==> src/rtl/frame_pkg.sv <==
// Shared types and byte constants for the frame-load sequencer.
package frame_pkg;

  typedef enum logic [1:0] {StIdle, StSync, StLoad, StResp} state_e;

  localparam logic [7:0] HDR0 = 8'h55;
  localparam logic [7:0] HDR1 = 8'hAA;
  localparam logic [7:0] ACK  = 8'h06;
  localparam logic [7:0] NAK  = 8'h15;

endpackage

==> src/rtl/rx_gap_timer.sv <==
// Inter-byte gap timer: counts while run is high, flags expiry at TIMEOUT_CYC-1.
module rx_gap_timer #(
  parameter int unsigned TIMEOUT_CYC = 500000
) (
  input  logic sclk,
  input  logic rst,
  input  logic clr,
  input  logic run,
  output logic expired
);

  localparam int unsigned CntW = (TIMEOUT_CYC > 2) ? $clog2(TIMEOUT_CYC) : 1;
  localparam logic [CntW-1:0] CntMax = CntW'(TIMEOUT_CYC - 1);

  logic [CntW-1:0] cnt_q, cnt_d;

  // A byte arriving in the expiry cycle clears the timer and suppresses expiry.
  assign expired = run && !clr && (cnt_q == CntMax);

  always_comb begin
    cnt_d = cnt_q;
    if (clr) begin
      cnt_d = '0;
    end else if (run && (cnt_q != CntMax)) begin
      cnt_d = cnt_q + 1'b1;
    end
  end

  always_ff @(posedge sclk or posedge rst) begin
    if (rst) begin
      cnt_q <= '0;
    end else begin
      cnt_q <= cnt_d;
    end
  end

endmodule

==> src/rtl/frame_load_ctrl.sv <==
// Frames the UART byte stream into one image, writes it to frame RAM and
// answers with ACK on completion or NAK on an inter-byte timeout.
module frame_load_ctrl
  import frame_pkg::*;
#(
  parameter int unsigned IMG_W       = 100,
  parameter int unsigned IMG_H       = 100,
  parameter int unsigned ADDR_W      = 14,
  parameter int unsigned TIMEOUT_CYC = 500000
) (
  input  logic              sclk,
  input  logic              rst,
  input  logic              rx_flag,
  input  logic [7:0]        rx_data,
  input  logic              tx_busy,
  output logic              wr_en,
  output logic [ADDR_W-1:0] wr_addr,
  output logic [7:0]        wr_data,
  output logic              disp_en,
  output logic              busy,
  output logic              frame_done,
  output logic              err,
  output logic              tx_req,
  output logic [7:0]        tx_data
);

  localparam int unsigned NPix = IMG_W * IMG_H;
  localparam logic [ADDR_W-1:0] LastAddr = ADDR_W'(NPix - 1);

  state_e state_q, state_d;

  logic [ADDR_W-1:0] pix_cnt_q, pix_cnt_d;
  logic              wr_en_q, wr_en_d;
  logic [ADDR_W-1:0] wr_addr_q, wr_addr_d;
  logic [7:0]        wr_data_q, wr_data_d;
  logic              disp_en_q, disp_en_d;
  logic              frame_done_q, frame_done_d;
  logic              err_q, err_d;
  logic              tx_req_q, tx_req_d;
  logic [7:0]        tx_data_q, tx_data_d;

  logic timeout;
  logic last_pix;

  rx_gap_timer #(
    .TIMEOUT_CYC (TIMEOUT_CYC)
  ) u_gap_timer (
    .sclk    (sclk),
    .rst     (rst),
    .clr     (rx_flag),
    .run     ((state_q == StSync) || (state_q == StLoad)),
    .expired (timeout)
  );

  assign last_pix = (pix_cnt_q == LastAddr);

  always_ff @(posedge sclk or posedge rst) begin
    if (rst) begin
      state_q <= StIdle;
    end else begin
      state_q <= state_d;
    end
  end

  always_comb begin
    state_d = state_q;
    unique case (state_q)
      StIdle: if (rx_flag && (rx_data == HDR0)) state_d = StSync;
      StSync: begin
        if (rx_flag) begin
          if (rx_data == HDR1)      state_d = StLoad;
          else if (rx_data != HDR0) state_d = StIdle;
        end else if (timeout) begin
          state_d = StIdle;
        end
      end
      StLoad: begin
        if (rx_flag) begin
          if (last_pix) state_d = StResp;
        end else if (timeout) begin
          state_d = StResp;
        end
      end
      StResp: if (!tx_busy) state_d = StIdle;
      default: state_d = StIdle;
    endcase
  end

  always_comb begin
    pix_cnt_d    = pix_cnt_q;
    wr_en_d      = 1'b0;
    wr_addr_d    = wr_addr_q;
    wr_data_d    = wr_data_q;
    disp_en_d    = disp_en_q;
    frame_done_d = 1'b0;
    err_d        = 1'b0;
    tx_req_d     = 1'b0;
    tx_data_d    = tx_data_q;
    unique case (state_q)
      StSync: begin
        if (rx_flag && (rx_data == HDR1)) begin
          pix_cnt_d = '0;
          disp_en_d = 1'b0;
        end
      end
      StLoad: begin
        if (rx_flag) begin
          wr_en_d   = 1'b1;
          wr_addr_d = pix_cnt_q;
          wr_data_d = rx_data;
          if (last_pix) begin
            frame_done_d = 1'b1;
            disp_en_d    = 1'b1;
            tx_data_d    = ACK;
          end else begin
            pix_cnt_d = pix_cnt_q + 1'b1;
          end
        end else if (timeout) begin
          err_d     = 1'b1;
          tx_data_d = NAK;
        end
      end
      StResp: if (!tx_busy) tx_req_d = 1'b1;
      default: ;
    endcase
  end

  always_ff @(posedge sclk or posedge rst) begin
    if (rst) begin
      pix_cnt_q    <= '0;
      wr_en_q      <= 1'b0;
      wr_addr_q    <= '0;
      wr_data_q    <= '0;
      disp_en_q    <= 1'b0;
      frame_done_q <= 1'b0;
      err_q        <= 1'b0;
      tx_req_q     <= 1'b0;
      tx_data_q    <= '0;
    end else begin
      pix_cnt_q    <= pix_cnt_d;
      wr_en_q      <= wr_en_d;
      wr_addr_q    <= wr_addr_d;
      wr_data_q    <= wr_data_d;
      disp_en_q    <= disp_en_d;
      frame_done_q <= frame_done_d;
      err_q        <= err_d;
      tx_req_q     <= tx_req_d;
      tx_data_q    <= tx_data_d;
    end
  end

  assign busy       = (state_q != StIdle);
  assign wr_en      = wr_en_q;
  assign wr_addr    = wr_addr_q;
  assign wr_data    = wr_data_q;
  assign disp_en    = disp_en_q;
  assign frame_done = frame_done_q;
  assign err        = err_q;
  assign tx_req     = tx_req_q;
  assign tx_data    = tx_data_q;

endmodule

==> config.mk <==
export PLATFORM = ihp-sg13g2
export DESIGN_NAME = frame_load_ctrl
export DESIGN_NICKNAME = d
export VERILOG_FILES = /design/src/rtl/frame_pkg.sv /design/src/rtl/rx_gap_timer.sv /design/src/rtl/frame_load_ctrl.sv
export SDC_FILE = /design/constraint.sdc
export NUM_CORES = 1
export LEC_CHECK = 0
export BUFFER_PORTS_ARGS = -buffer_cell sg13g2_buf_4
export CORE_MARGIN = 20
export CORE_UTILIZATION = 51
export DETAILED_ROUTE_END_ITERATION = 16
export PLACE_DENSITY_LB_ADDON = 0.2
export SETUP_SLACK_MARGIN = 0.5
export SYNTH_ARGS = -nofsm -noshare
export SYNTH_HDL_FRONTEND = slang
export SYNTH_HIERARCHICAL = 1
export SYNTH_SLANG_ARGS = --single-unit
==> constraint.sdc <==
create_clock -name sclk -period 1.44 [get_ports sclk]
set_clock_uncertainty 0.05 [all_clocks]
set_input_delay 0.36 -clock sclk [delete_from_list [all_inputs] [get_ports sclk]]
set_output_delay 0.36 -clock sclk [all_outputs]
set_load 0.05 [all_outputs]
==> results.txt, run 1 <==
- Of the total power, the clock network draws 0.351.
- The longest clock path from root to sink contains 2 buffers.
- WHS: 0.1814 ns
* Post-detailed-route DRC marker count: 0
* Area share of and/or/nand/nor cells after synthesis: 0.2173
* Post-route worst setup slack: -0.01844 ns
- Worst setup EP type: register
* DIE WIDTH: 146.8 microns
- Ports: 48
* Fraction of final layout cells sized beyond drive strength 1: 0.4312
- From bottom edge to top edge, the die measures 146.8 microns.
- IR analysis of the VDD net gives a maximum drop of 6.596 mV.
- Net switching power: 621.0 uW
- The final reports fail on max-fanout violations, negative setup slack.
* Fraction of synthesized cell area in xor and xnor cells: 0.02743
* Cells on Worst Hold Path: 2
* Worst Max-Slew Pin Slew: 0.3287 ns
* Sequential cell area fraction in the yosys report: 0.5471
- GRT Residual Overflow: 0
- Tmin final: 1.458 ns
* Pwr Density: 448.2 nW/um^2
- Prior to clock tree synthesis, the placed netlist has a worst setup slack of ~0.032 ns.
- Insertion delay of the later-clocked pin in the worst-skew pair: 0.33 ns
* Clock tree root driver cell: buf_4
- Final Hold Fails: 0
- After detailed routing, the number of vias per cell comes to 6.043.
* Final core utilization: 0.8155
- Switching share of power: 0.1562
* Antenna violations before repair: 0
- Across the run, the number of max-cap violations was 0.
- Routability-driven placement finished with a final weighted congestion of 0.5490.
* Crit Path Class: register to register
* Number of nets with antenna violations after routing: 0
* Total power of the final layout: 3975 uW
- For this run, the leading register cell type out of synthesis is dfrbpq_1.
* Worst r2r path cells: 7
* Fin crit share: 1.013
- Data arrival, critical path: 1.62 ns
- In the final timing run, aggregate negative setup slack is -0.02497 ns.
* Area of the die: 21560 sq um
* Fraction of the mapped netlist area in compound gates: 0.08322
- Internal power comes to 3354 uW.
* Ant. Diodes: 0
- For this block, the routed nets add up to approximately 14000 microns of wire.
* Average routed wire per standard cell: 28.02 microns
* Worst EP required: 1.60 ns
* Logic gate share of total power: 0.034
* Pleak: between 0.2 and 0.25 uW
* Yosys top cell area share: 0.5471
* Count of buffers from port buffering: 43
* Maximum achievable frequency: around 0.69 GHz
- Multiplexer area fraction after synthesis: 0.06234
* Area of the mapped netlist: 5821 sq um
- Aggregate global-route resource usage: 0.07872
* Worst Path Max Fanout: 4
- Placement row count: 27
- Number of cells produced by synthesis: 315
- Entering global routing, the biggest net connects 17 pins.
- Largest cells by area after synthesis: dfrbpq_1 55%, mux2_1 6.2%, a21oi_1 3.3%
- Yosys printed 4 warnings.
- Final-report max-slew violation count: 0
* Worst min path class: input port to register
* H-tree depth: 4
- For this configuration, the core starts out at a cell density of 0.5352.
- Clock-pin slew was measured on the worst setup and hold paths at about 0.030 ns.
* Post-DP HPWL: ~7700 microns
- After the first detailed-routing iteration, the DRC count stood at 258.
- Detailed routing inserted a total of 2985 vias.
- Counting the buffers created by CTS gives 17.
- Post-layout nets: 493
- Largest family of logic cells by synthesized area: simple AND/OR/NAND/NOR gates
* Tap cells: 0
- Clock sinks: 65
* Status: complete, but fails checks
- Relative slew slack: 0.8689
- Of the total power, registers draw 0.614.
* Unrepaired setup endpoints after global routing: true
- The first global-routing pass estimated 19130 microns of wire.
- Library cell with the largest summed area after synthesis: dfrbpq_1
- The number of max-fanout violations in the final report came to 1.
- In this run the mean area of a mapped cell was 18.48 sq um.
- STA classifies the critical path startpoint as a register.
- Compared with the post-synthesis result, the final layout area differs by 52.37%.
- Pre-antenna DRT Iters: 4
* Number of global-route vias before repair: 2928
- After synthesis the netlist holds a flip-flop and latch count of 65.
- Clock tree from TritonCTS: built
- Number of distinct library cells after synthesis: 37
* Number of setup violations in the final report: 2
- In this run the standard cell core region covers between 10000 and 15000 sq um.
power by group through the flow:
stage	logic [uW]	registers, uW	clock network, uW
after floorplan	52.7	2470	0
after global placement	114	2460	0
after detailed placement	116	2460	0
after CTS	131	2440	1410
after global routing	146	2440	1490
final	137	2440	1400
per-stage QoR:
step / std cells / instance area [sq um]
after floorplan: 318 / 6124
after global placement: 376 / 6652
after detailed placement: 376 / 6652
after CTS: 466 / 8330
after global routing: 494 / 8869
final: 494 / 8869
layout make-up:
cell class                 count  area, sq um
sequential                    65         3259
multi-input combinational    208         2538
timing repair buffer         164         2431
fill                         361         2007
clock buffer                  17        391.9
inverter                      21        137.9
clock inverter                15        81.65
tie                            4        29.03
metal layers:
metal	vias up	track usage	wire length, microns
Metal5	-	0	17
Metal4	2	0	900
Metal3	144	0.1225	5784
Metal2	1351	0.2022	7141
Metal1	1488	-	-
cell families (layout without fill, tap and decap cells):
group,after synthesis,in the layout
AND/OR/NAND/NOR,127,127
flip-flops,65,65
AO/OA/AOI/OAI,50,50
buffers and inverters,41,217
multiplexers,20,20
XOR/XNOR,11,11
other,1,4
flip-flops by register name, summed over array words and instances, names as in the netlist:
signal and cells:
u_gap_timer/cnt_q 19, pix_cnt_q 14, wr_addr 14, wr_data 8
tx_data 3, state_q 2, disp_en 1, err 1
frame_done 1, tx_req 1, wr_en 1
synthesized netlist by cell type (2+ instances only):
cell,n
xor2_1,3
buf_1,10
or3_1,3
nor3_1,10
buf_2,2
o21ai_1,21
buf_4,4
xnor2_1,8
and2_1,4
nor4_1,9
nand2b_1,8
inv_1,21
nand4_1,8
buf_8,4
nor2b_1,7
nor4_2,5
or3_2,3
or2_1,3
nor3_2,2
a21o_1,5
nor2_1,19
dfrbpq_1,65
nand3_1,11
nor2_2,5
a21oi_1,21
nand2_1,20
mux2_1,20
a221oi_1,2
and3_1,4
cells in the final DEF (no fill, tap or decap), types with 4 or more instances in the layout:
cell type / Yosys / routed
a21o_1: 5 / 5
a21oi_1: 21 / 9
a21oi_2: 0 / 12
buf_1: 10 / 78
buf_16: 0 / 7
buf_2: 2 / 13
buf_4: 4 / 15
buf_8: 4 / 68
dfrbpq_1: 65 / 24
dfrbpq_2: 0 / 41
inv_1: 21 / 33
mux2_1: 20 / 20
nand2_1: 20 / 10
nand2_2: 0 / 10
nand2b_1: 8 / 8
nand3_1: 11 / 11
nand4_1: 8 / 8
nor2_1: 19 / 13
nor2_2: 5 / 11
nor2b_1: 7 / 4
nor3_2: 2 / 11
nor4_2: 5 / 11
o21ai_1: 21 / 21
tielo: 1 / 4
xnor2_1: 8 / 8
worst paths after layout:
path | startpoint | endpoint | slack [ns]
setup / recovery | u_gap_timer/cnt_q[13]$_DFFE_PP0P_ | tx_data[0]$_DFFE_PP0P_ | -0.02
hold / removal | rx_data[5] | wr_data[5]$_DFFE_PP0P_ | 0.18
setup reg to reg | u_gap_timer/cnt_q[13]$_DFFE_PP0P_ | tx_data[0]$_DFFE_PP0P_ | -0.02
hold reg to reg | tx_data[1]$_DFFE_PP0P_ | tx_data[1]$_DFFE_PP0P_ | 0.27
max in group asynchronous | rst | wr_addr[7]$_DFFE_PP0P_ | 0.72
min in group asynchronous | rst | wr_data[1]$_DFFE_PP0P_ | 0.20
what timing repair did:
action | CTS | global route
setup buffers | 58 | 28
gates resized for setup | 130 | 36
endpoints found under the setup margin | 96 | 96
hold buffers | 0 | 0
pin swaps | 27 | 23
critical path, cell delays in order (launching register included):
cell      delay (ns)
dfrbpq_1        0.22
nand2b_1        0.09
nor4_2          0.21
nand3_1         0.23
nor3_2          0.14
nor2b_2         0.16
and2_2          0.16
a21o_1          0.08
Note: power is estimated with default switching activity, not from simulation.
==> inputs of run 2 (changes only) <==
--- a/config.mk
+++ b/config.mk
@@ -13,5 +13,4 @@
 export SETUP_SLACK_MARGIN = 0.5
 export SYNTH_ARGS = -nofsm -noshare
 export SYNTH_HDL_FRONTEND = slang
-export SYNTH_HIERARCHICAL = 1
 export SYNTH_SLANG_ARGS = --single-unit
==> results.txt, run 2 <==
- The run finished, with violations left.
* Violations in the final reports: max-fanout violations
- The total congestion overflow is 0 (unchanged).
- The headroom to the max-slew limit is 0.9059 (+0.03697).
- The highest clock rate is 0.8056 GHz (+17%).
- Worst r2r path cells: 7 (unchanged)
- TritonCTS buffer count: 17 (unchanged)
* Flop and latch count out of synthesis: 65 (unchanged)
- The setup slack of the most critical reg-to-reg path was 0.20 ns (+0.22 ns).
* Highest-count cells in the layout ignoring fill and taps: 79 x buf_1, 55 x buf_8, 45 x dfrbpq_2
- The number of rows created at floorplan is 26 (-3.7%).
- Ant. Diodes: 0 (unchanged)
* Kind of start point of the critical path: register
* Buffer levels on the longest clock path: 2 (unchanged)
- The worst register-to-register path begins at pix_cnt_q[0]$_DFFE_PP0P_.
* Unrepaired setup endpoints after global routing: true
- Wire length of the first global-routing pass: 18160 microns (-5.1%)
- The final setup violation count was 0 (-2).
- Average routed wire per standard cell: 25.52 microns (-8.9%)
- Antenna violations before repair: 0 (unchanged)
* Worst Path Max Fanout: 4 (unchanged)
* Number of inserted filler cells in the final layout: 332 (-8.0%)
- The arrival time reported for the critical path endpoint was 1.41 ns (-0.21 ns).
- Total power of the final layout: 3995 uW (+0.49%)
- The number of failing hold endpoints at the final stage is 0 (unchanged).
- The TritonCTS sink count was 65 (unchanged).
- Max-fanout violation count: 1 (unchanged)
- The well tap count was 0 (unchanged).
* Worst setup EP type: register
- The leakage power is 0.2188 uW (-3.2%).
- The average instance area after synthesis is 18.78 sq um (+1.6%).
- Syn-to-layout area delta: 47.49%
- Post-detailed-route DRC marker count: 0 (unchanged)
- The maximum number of pins on one net before global-route repair came to 17 (unchanged).
* Post-DP HPWL: 7251 microns (-6.3%)
- Yosys attributes the largest share of cell area to dfrbpq_1 57%, mux2_1 7.2%, nor2_1 4.3%.
- Number of vias in the routed layout: 2778 (-6.9%)
* Biggest register: u_gap_timer.cnt_q
- Tracing the worst setup path back leads to its startpoint at pix_cnt_q[0]$_DFFE_PP0P_.
* Number of nets with antenna violations after routing: 0 (unchanged)
- Final core utilization: 0.8010 (-0.01453)
- Routed wire length: 12050 microns (-13%)
* Aggregate global-route resource usage: 0.07721 (-0.001510)
* Instance area after placement: 6390 sq um (-3.9%)
- The number of nets in the finished design is 471 (-4.5%).
* Most frequently used cell type in the post-synthesis netlist: dfrbpq_1
- The die height came to 144.4 microns (-1.7%).
- CTS clock-pin slew for the worst setup and hold paths: 0.03 ns (about the same)
* Warnings from Yosys: 1 (-3)
- The final standard cell area without fillers was 8199 sq um (-7.5%).
- Worst setup path end: pix_cnt_q[10]$_DFFE_PP0P_
* Worst min path class: input port to register
- Number of cells produced by synthesis: 296 (-6.0%)
- Library cell with the largest summed area after synthesis: dfrbpq_1
- Number of distinct library cells after synthesis: 27 (-27%)
* Insertion delay of the later-clocked pin in the worst-skew pair: 0.33 ns (about the same)
- The number of DRC markers after the initial detailed-route iteration is 214 (-17%).
- Core Area: 10240 sq um (-5.9%)
- Crit Path Class: register to register
- The number of hold buffers added after CTS is 0 (unchanged).
* Crit Reg-Reg Endpoint: pix_cnt_q[10]$_DFFE_PP0P_
* Fraction of final layout cells sized beyond drive strength 1: 0.3729 (-0.05829)
- Pre-antenna DRT Iters: 4 (unchanged)
- Number of global-route vias before repair: 2766 (-5.5%)
- The per-cell via count in the routed design was 5.886 (-2.6%).
* Flip-flop count of the largest register after layout: 19 (unchanged)
- Sorting the synthesized cells by how often they occur yields 65 x dfrbpq_1, 33 x nor2_1, 22 x mux2_1, 20 x nand2_1.
- Sequential cell area fraction in the yosys report: 0.5728 (+0.02572)
- The count of buffers inserted at the top-level ports came to 43 (unchanged).
* Area of the mapped netlist: 5559 sq um (-4.5%)
* Number of max-cap violations: 0 (unchanged)
- The die span in x was 144.4 microns (-1.7%).
- The peak supply drop came to 4.118 mV (-38%).
- The area of the die came to 20850 sq um (-3.3%).
* Final-report max-slew violation count: 0 (unchanged)
* Weighted congestion reported at the end of routability-driven placement: 0.4999 (-8.9%)
- The effective utilization at floorplan was 0.5431 (+0.007868).
- Worst EP required: 1.60 ns (about the same)
- Clock tree root driver cell: buf_4
- The power density relative to cell area is 487.2 nW/um^2 (+8.7%).
- Clock tree from TritonCTS: built
- The number of levels the H-tree was split into came to 4 (unchanged).
- The top-area cell type share of the netlist area is 0.5728 (+0.02572).
- The number of top-level pins came to 48 (unchanged).
* Most common cell after layout, fill and taps aside: buf_1
- The time the final worst path needs with I/O delays and setup is 1.241 ns (-0.2171 ns).
* Prevailing post-synth register cell: dfrbpq_1
- The actual transition at the worst max-transition pin came to 0.2360 ns (-0.09270 ns).
- Fin crit share: 0.8620 (-0.1508)
[run 2: cell count changes after synthesis, moves of 5 or more]
cell     change
xor2_1       +6
inv_1        -7
nor2_2       -5
a21oi_1     -12
nor2_1      +14
and4_1       +5
o21ai_1      -6
xnor2_1      +5
buf_1        +5
[run 2: worst max-delay path, stage by stage, from the launching register on]
cell	delay, ns
dfrbpq_2	0.20
nand4_1	0.14
buf_2	0.13
nor4_2	0.22
buf_1	0.12
nand3_1	0.09
xor2_1	0.12
nor2_1	0.05
[run 2: layout make-up]
cell class | instances | area, sq um | share of cell area
flip-flops and latches | 65 | 3266 | 0.3983
multi-input cells | 200 | 2346 | 0.2861
repair buffers | 157 | 2001 | 0.2441
clock buffers | 17 | 391.9 | 0.04780
inverters | 14 | 83.46 | 0.01018
clock inverters | 15 | 81.65 | 0.009958
tie cells | 4 | 29.03 | 0.003541
[run 2: logic make-up (layout without fill, tap and decap cells)]
logic type	after synthesis	in the layout	synth area share
muxes	22	22	0.07180
AOI/OAI and AO/OA	29	29	0.04992
other	1	4	0.001306
xor gates and xnor gates	22	22	0.05744
and+or+nand+nor	127	127	0.2118
DFF	65	65	0.5728
buffers and inverters	30	203	0.03492
[run 2: how the worst min path moves through the flow]
stage / slack, ns / depth (start not counted) / start / endpoint
3_3_place_gp: 0.23 / 2 / wr_addr[12]$_DFFE_PP0P_ / wr_addr[12]$_DFFE_PP0P_
3_5_place_dp: 0.23 / 2 / wr_data[6]$_DFFE_PP0P_ / wr_data[6]$_DFFE_PP0P_
5_1_grt: 0.12 / 2 / rx_flag / u_gap_timer.cnt_q[17]$_DFFE_PP0P_
2_1_floorplan: 0.25 / 2 / u_gap_timer.cnt_q[18]$_DFFE_PP0P_ / u_gap_timer.cnt_q[18]$_DFFE_PP0P_
4_1_cts: 0.12 / 2 / rx_flag / u_gap_timer.cnt_q[17]$_DFFE_PP0P_
6_report: 0.13 / 2 / rx_flag / u_gap_timer.cnt_q[17]$_DFFE_PP0P_
[run 2: metal layers]
layer / routed length (microns) / GRT usage / part of all wire
Metal4: 495 / 0 / 0.041
Metal2: 6980 / 0.2150 / 0.58
Metal5: 0 / 0 / 0
Metal3: 4570 / 0.1074 / 0.38
[run 2: through the flow]
step                      setup TNS (ns)  setup slack [ns]  hold WS (ns)  std cells
after floorplan                        0            0.1654        0.2471        299
after global placement                 0           0.04676        0.2265        355
after detailed placement        -0.01398          -0.01398        0.2300        355
after CTS                              0            0.2488        0.1231        445
after global routing                   0           0.08432        0.1211        472
final                                  0            0.1987        0.1342        472
[run 2: what timing repair did]
item / in CTS / in global routing
setup endpoints to repair: 90 / 90
setup buffers: 58 / 27
gates resized for setup: 117 / 20
pin swaps: 24 / 18
[run 2: power breakdown]
part | internal, uW | total, uW | switching (uW)
sequential | 2450 | 2450 | 6.60
clock | 868 | 1400 | 536
combinational | 56.4 | 138 | 81.3
total | 3370 | 3990 | 624
==> inputs of run 3 (changes only) <==
--- a/config.mk
+++ b/config.mk
@@ -5,6 +5,7 @@
 export SDC_FILE = /design/constraint.sdc
 export NUM_CORES = 1
 export LEC_CHECK = 0
+export ABC_AREA = 1
 export BUFFER_PORTS_ARGS = -buffer_cell sg13g2_buf_4
 export CORE_MARGIN = 20
 export CORE_UTILIZATION = 51
==> results.txt, run 3 <==
- Number of cells after detailed placement: 458 (+29%)
- The combined area of all synthesized cells was 5505 sq um (-0.98%).
- Sink of the worst hold path: tx_req$_DFF_PP0_
- The detailed-route wire length was 23440 microns (+95%).
* Worst EP required: 1.60 ns (about the same)
- Aggregate global-route resource usage: 0.1233 (+0.04608)
* Status: complete, but fails checks
- Source of the worst hold timing path: tx_busy
* Most frequently used cell type in the post-synthesis netlist: dfrbpq_1
- 1st-iter DRT viols: 593 (+180%)
* Placement row count: 26 (unchanged)
- Drt via density: 6.919 (+18%)
- Die Y: 143.9 microns (-0.35%)
* Initial standard-cell utilization of the core: 0.5402 (-0.002828)
* Pre-antenna DRT Iters: 5 (+1)
* Number of setup violations in the final report: 41 (+41)
* Reg2Reg Setup Slack: -0.35 ns (-0.55 ns)
- The endpoint identified for the worst register-to-register timing path is u_gap_timer.cnt_q[18]$_DFFE_PP0P_.
* Number of vias in the routed layout: 4290 (+54%)
- The number of synthesis warnings is 1 (unchanged).
- Number of inserted filler cells in the final layout: 160 (-52%)
- The sequential cell area fraction in the yosys report is 0.5785 (+0.005668).
- In the layout the commonest cells are 143 x buf_1, 65 x buf_8, 57 x inv_1.
- Final-report max-slew violation count: 0 (unchanged)
- Ant. Diodes: 0 (unchanged)
- In this run the critical register-to-register path is launched from u_gap_timer.cnt_q[1]$_DFFE_PP0P_.
- Number of max-cap violations: 0 (unchanged)
- The TritonCTS sink count is 65 (unchanged).
- Antenna violations before repair: 0 (unchanged)
* Area of the die: 20710 sq um (-0.70%)
- Weighted congestion reported at the end of routability-driven placement: 0.4876 (-2.5%)
- The number of levels the H-tree was split into was 4 (unchanged).
- Library cell with the largest summed area after synthesis: dfrbpq_1
* Worst IR drop on VDD: 17.44 mV (+320%)
- Combined area of the multi-input logic cells: 2159 sq um (-8.0%)
- The number of global-route vias before repair was 3794 (+37%).
* Biggest register: u_gap_timer.cnt_q
* Post-detailed-route DRC marker count: 0 (unchanged)
- Tmin final: 1.792 ns (+0.5508 ns)
- Violations in the final reports: max-fanout violations, negative setup slack
- Max-fanout violation count: 1 (unchanged)
* Worst setup EP type: register
- The depth of the worst register-to-register path is 15 (+8).
- The number of buffers between clock root and the deepest sink came to 2 (unchanged).
* Insertion delay of the later-clocked pin in the worst-skew pair: 0.34 ns (about the same)
- Average instance area after synthesis: 15.64 sq um (-17%)
- Pwr Density: 858.1 nW/um^2 (+76%)
* Cells on Worst Hold Path: 2 (unchanged)
- CP max-delay cell: dfrbpq_2
- Unrepaired setup endpoints after global routing: true
* Kind of start point of the critical path: register
- The number of top-level pins was 48 (unchanged).
- The synthesized netlist cell count came to 352 (+19%).
- The number of flip-flops in the largest register is 19 (unchanged).
- Clock tree root driver cell: buf_4
- The critical path's largest stage delay is 0.20 ns (-0.02 ns).
- The area of the placeable core is 10190 sq um (-0.46%).
- Wire length of the first global-routing pass: 27300 microns (+50%)
* Maximum achievable frequency: 0.5580 GHz (-31%)
- Place WS: -0.1608 ns (-0.1468 ns)
- The count of buffers inserted at the top-level ports is 43 (unchanged).
- TritonCTS built the clock tree.
* Worst Path Max Fanout: 3 (-1)
- Critical-path cell list: nand2_2, nor3_2, buf_1, buf_2, buf_2, buf_2, buf_2, nand4_1, nand2_2, buf_1, buf_1, inv_1, nand3_1, nand2_1, nor2b_2
- Worst min path class: input port to register
- Post-layout nets: 619 (+31%)
- TritonCTS buffer count: 17 (unchanged)
* Most common cell after layout, fill and taps aside: buf_1
- The commonest cells after synthesis are 65 x dfrbpq_1, 63 x inv_1, 45 x nor2_1, 42 x nand2_1, 26 x nand3_1.
- The per-cell routed wire length is 37.80 microns (+48%).
- Post-DP HPWL: 7867 microns (+8.5%)
- The number of cells in the finished layout apart from fillers is 620 (+31%).
* Yosys top cell area share: 0.5785 (+0.005668)
- The most used flip-flop cell after synthesis is dfrbpq_1.
* Flop and latch count out of synthesis: 65 (unchanged)
- Seq. cell area: 3251 sq um (-0.44%)
- The actual transition at the worst max-transition pin is 0.2690 ns (+0.03298 ns).
- The number of failing hold endpoints at the final stage is 0 (unchanged).
- Syn-to-layout area delta: 73.47%
- Fraction of final layout cells sized beyond drive strength 1: 0.3984 (+0.02551)
* Crit Path Class: register to register
* Relative slew slack: 0.8927 (-0.01316)
- The leakage power is 0.1769 uW (-19%).
- DIE WIDTH: 143.9 microns (-0.35%)
- The maximum number of pins on one net before global-route repair was 17 (unchanged).
- GRT Residual Overflow: 0 (unchanged)
- CTS clock-pin slew for the worst setup and hold paths: 0.04 ns (about the same)
* Data arrival, critical path: 1.95 ns (+0.54 ns)
* Largest cells by area after synthesis: dfrbpq_1 58%, inv_1 6.2%, nor2_1 5.9%
- Crit-path most repeated cell: buf_2
- The post-route fraction of the period consumed by the critical path is 1.245 (+0.3825).
* Tap cells: 0 (unchanged)
* Number of nets with antenna violations after routing: 0 (unchanged)
* Number of distinct library cells after synthesis: 26 (-3.7%)
- Post-route worst setup slack: -0.3521 ns (-0.5508 ns)
## run 3: worst max path at each step
stage                                           startpoint                           endpoint  slack [ns]  cells past startpoint
after floorplan           u_gap_timer.cnt_q[0]$_DFFE_PP0P_  u_gap_timer.cnt_q[18]$_DFFE_PP0P_       -0.12                     11
after global placement                          rx_data[3]          pix_cnt_q[11]$_DFFE_PP0P_       -0.10                     13
after detailed placement                        rx_data[3]          pix_cnt_q[10]$_DFFE_PP0P_       -0.16                     12
after CTS                 u_gap_timer.cnt_q[0]$_DFFE_PP0P_  u_gap_timer.cnt_q[18]$_DFFE_PP0P_       -0.03                     11
after global routing      u_gap_timer.cnt_q[1]$_DFFE_PP0P_  u_gap_timer.cnt_q[16]$_DFFE_PP0P_       -0.43                     12
final                     u_gap_timer.cnt_q[1]$_DFFE_PP0P_  u_gap_timer.cnt_q[18]$_DFFE_PP0P_       -0.35                     15
## run 3: critical path: cells and delay by family (launching register included)
| kind | cells | cell delay (ns) |
|---|---|---|
| AND/OR/NAND/NOR | 7 | 0.71 |
| buffers and inverters | 8 | 0.70 |
| flip-flops | 1 | 0.20 |
## run 3: cell type report
| cell class | count | share of cell area |
|---|---|---|
| clock inverter | 15 | 0.008550 |
| inverter | 64 | 0.04655 |
| timing repair buffer | 245 | 0.3342 |
| clock buffer | 17 | 0.04104 |
| tie | 4 | 0.003040 |
| multi-input combinational | 210 | 0.2261 |
| sequential | 65 | 0.3405 |
## run 3: metrics by stage
stage               hold WS [ns]  utilization  instance area (sq um)  power [uW]  setup TNS [ns]
floorplan                 0.2277            -                   5703        4185         -0.4103
global placement          0.2337       0.6635                   6760        4833         -0.3842
CTS                       0.1063       0.8800                   8967        7389        -0.07360
finish                    0.1424       0.9371                   9549        8194          -8.283
global route              0.1093       0.9371                   9549        8352          -10.27
detailed placement        0.2356       0.6635                   6760        4858         -0.7868
## run 3: power by group
part,switching (uW),internal (uW)
sequential,238,3060
combinational,1760,1620
clock,653,869
## run 3: logic make-up (layout without fill, tap and decap cells)
family | count (synthesis) | after routing | share of synthesized area
AOI/OAI and AO/OA | 55 | 55 | 0.09359
xor gates and xnor gates | 2 | 2 | 0.005274
buffers and inverters | 76 | 341 | 0.07943
DFF | 65 | 65 | 0.5785
muxes | 3 | 3 | 0.009888
other | 1 | 4 | 0.001318
and+or+nand+nor | 150 | 150 | 0.2320
## run 3: timing repair
item	CTS	global route
setup endpoints to repair	96	96
endpoints found under the hold margin	0	0
pin swaps	36	21
hold buffers	0	0
setup buffers	94	36
resized for setup	156	62
## run 3: routing by layer
metal | GRT usage | wire, microns | up-vias
Metal5 | 0 | 101 | -
Metal4 | 0.03264 | 4965 | 30
Metal3 | 0.1570 | 8593 | 555
Metal2 | 0.3285 | 9775 | 1998
Metal1 | - | - | 1707
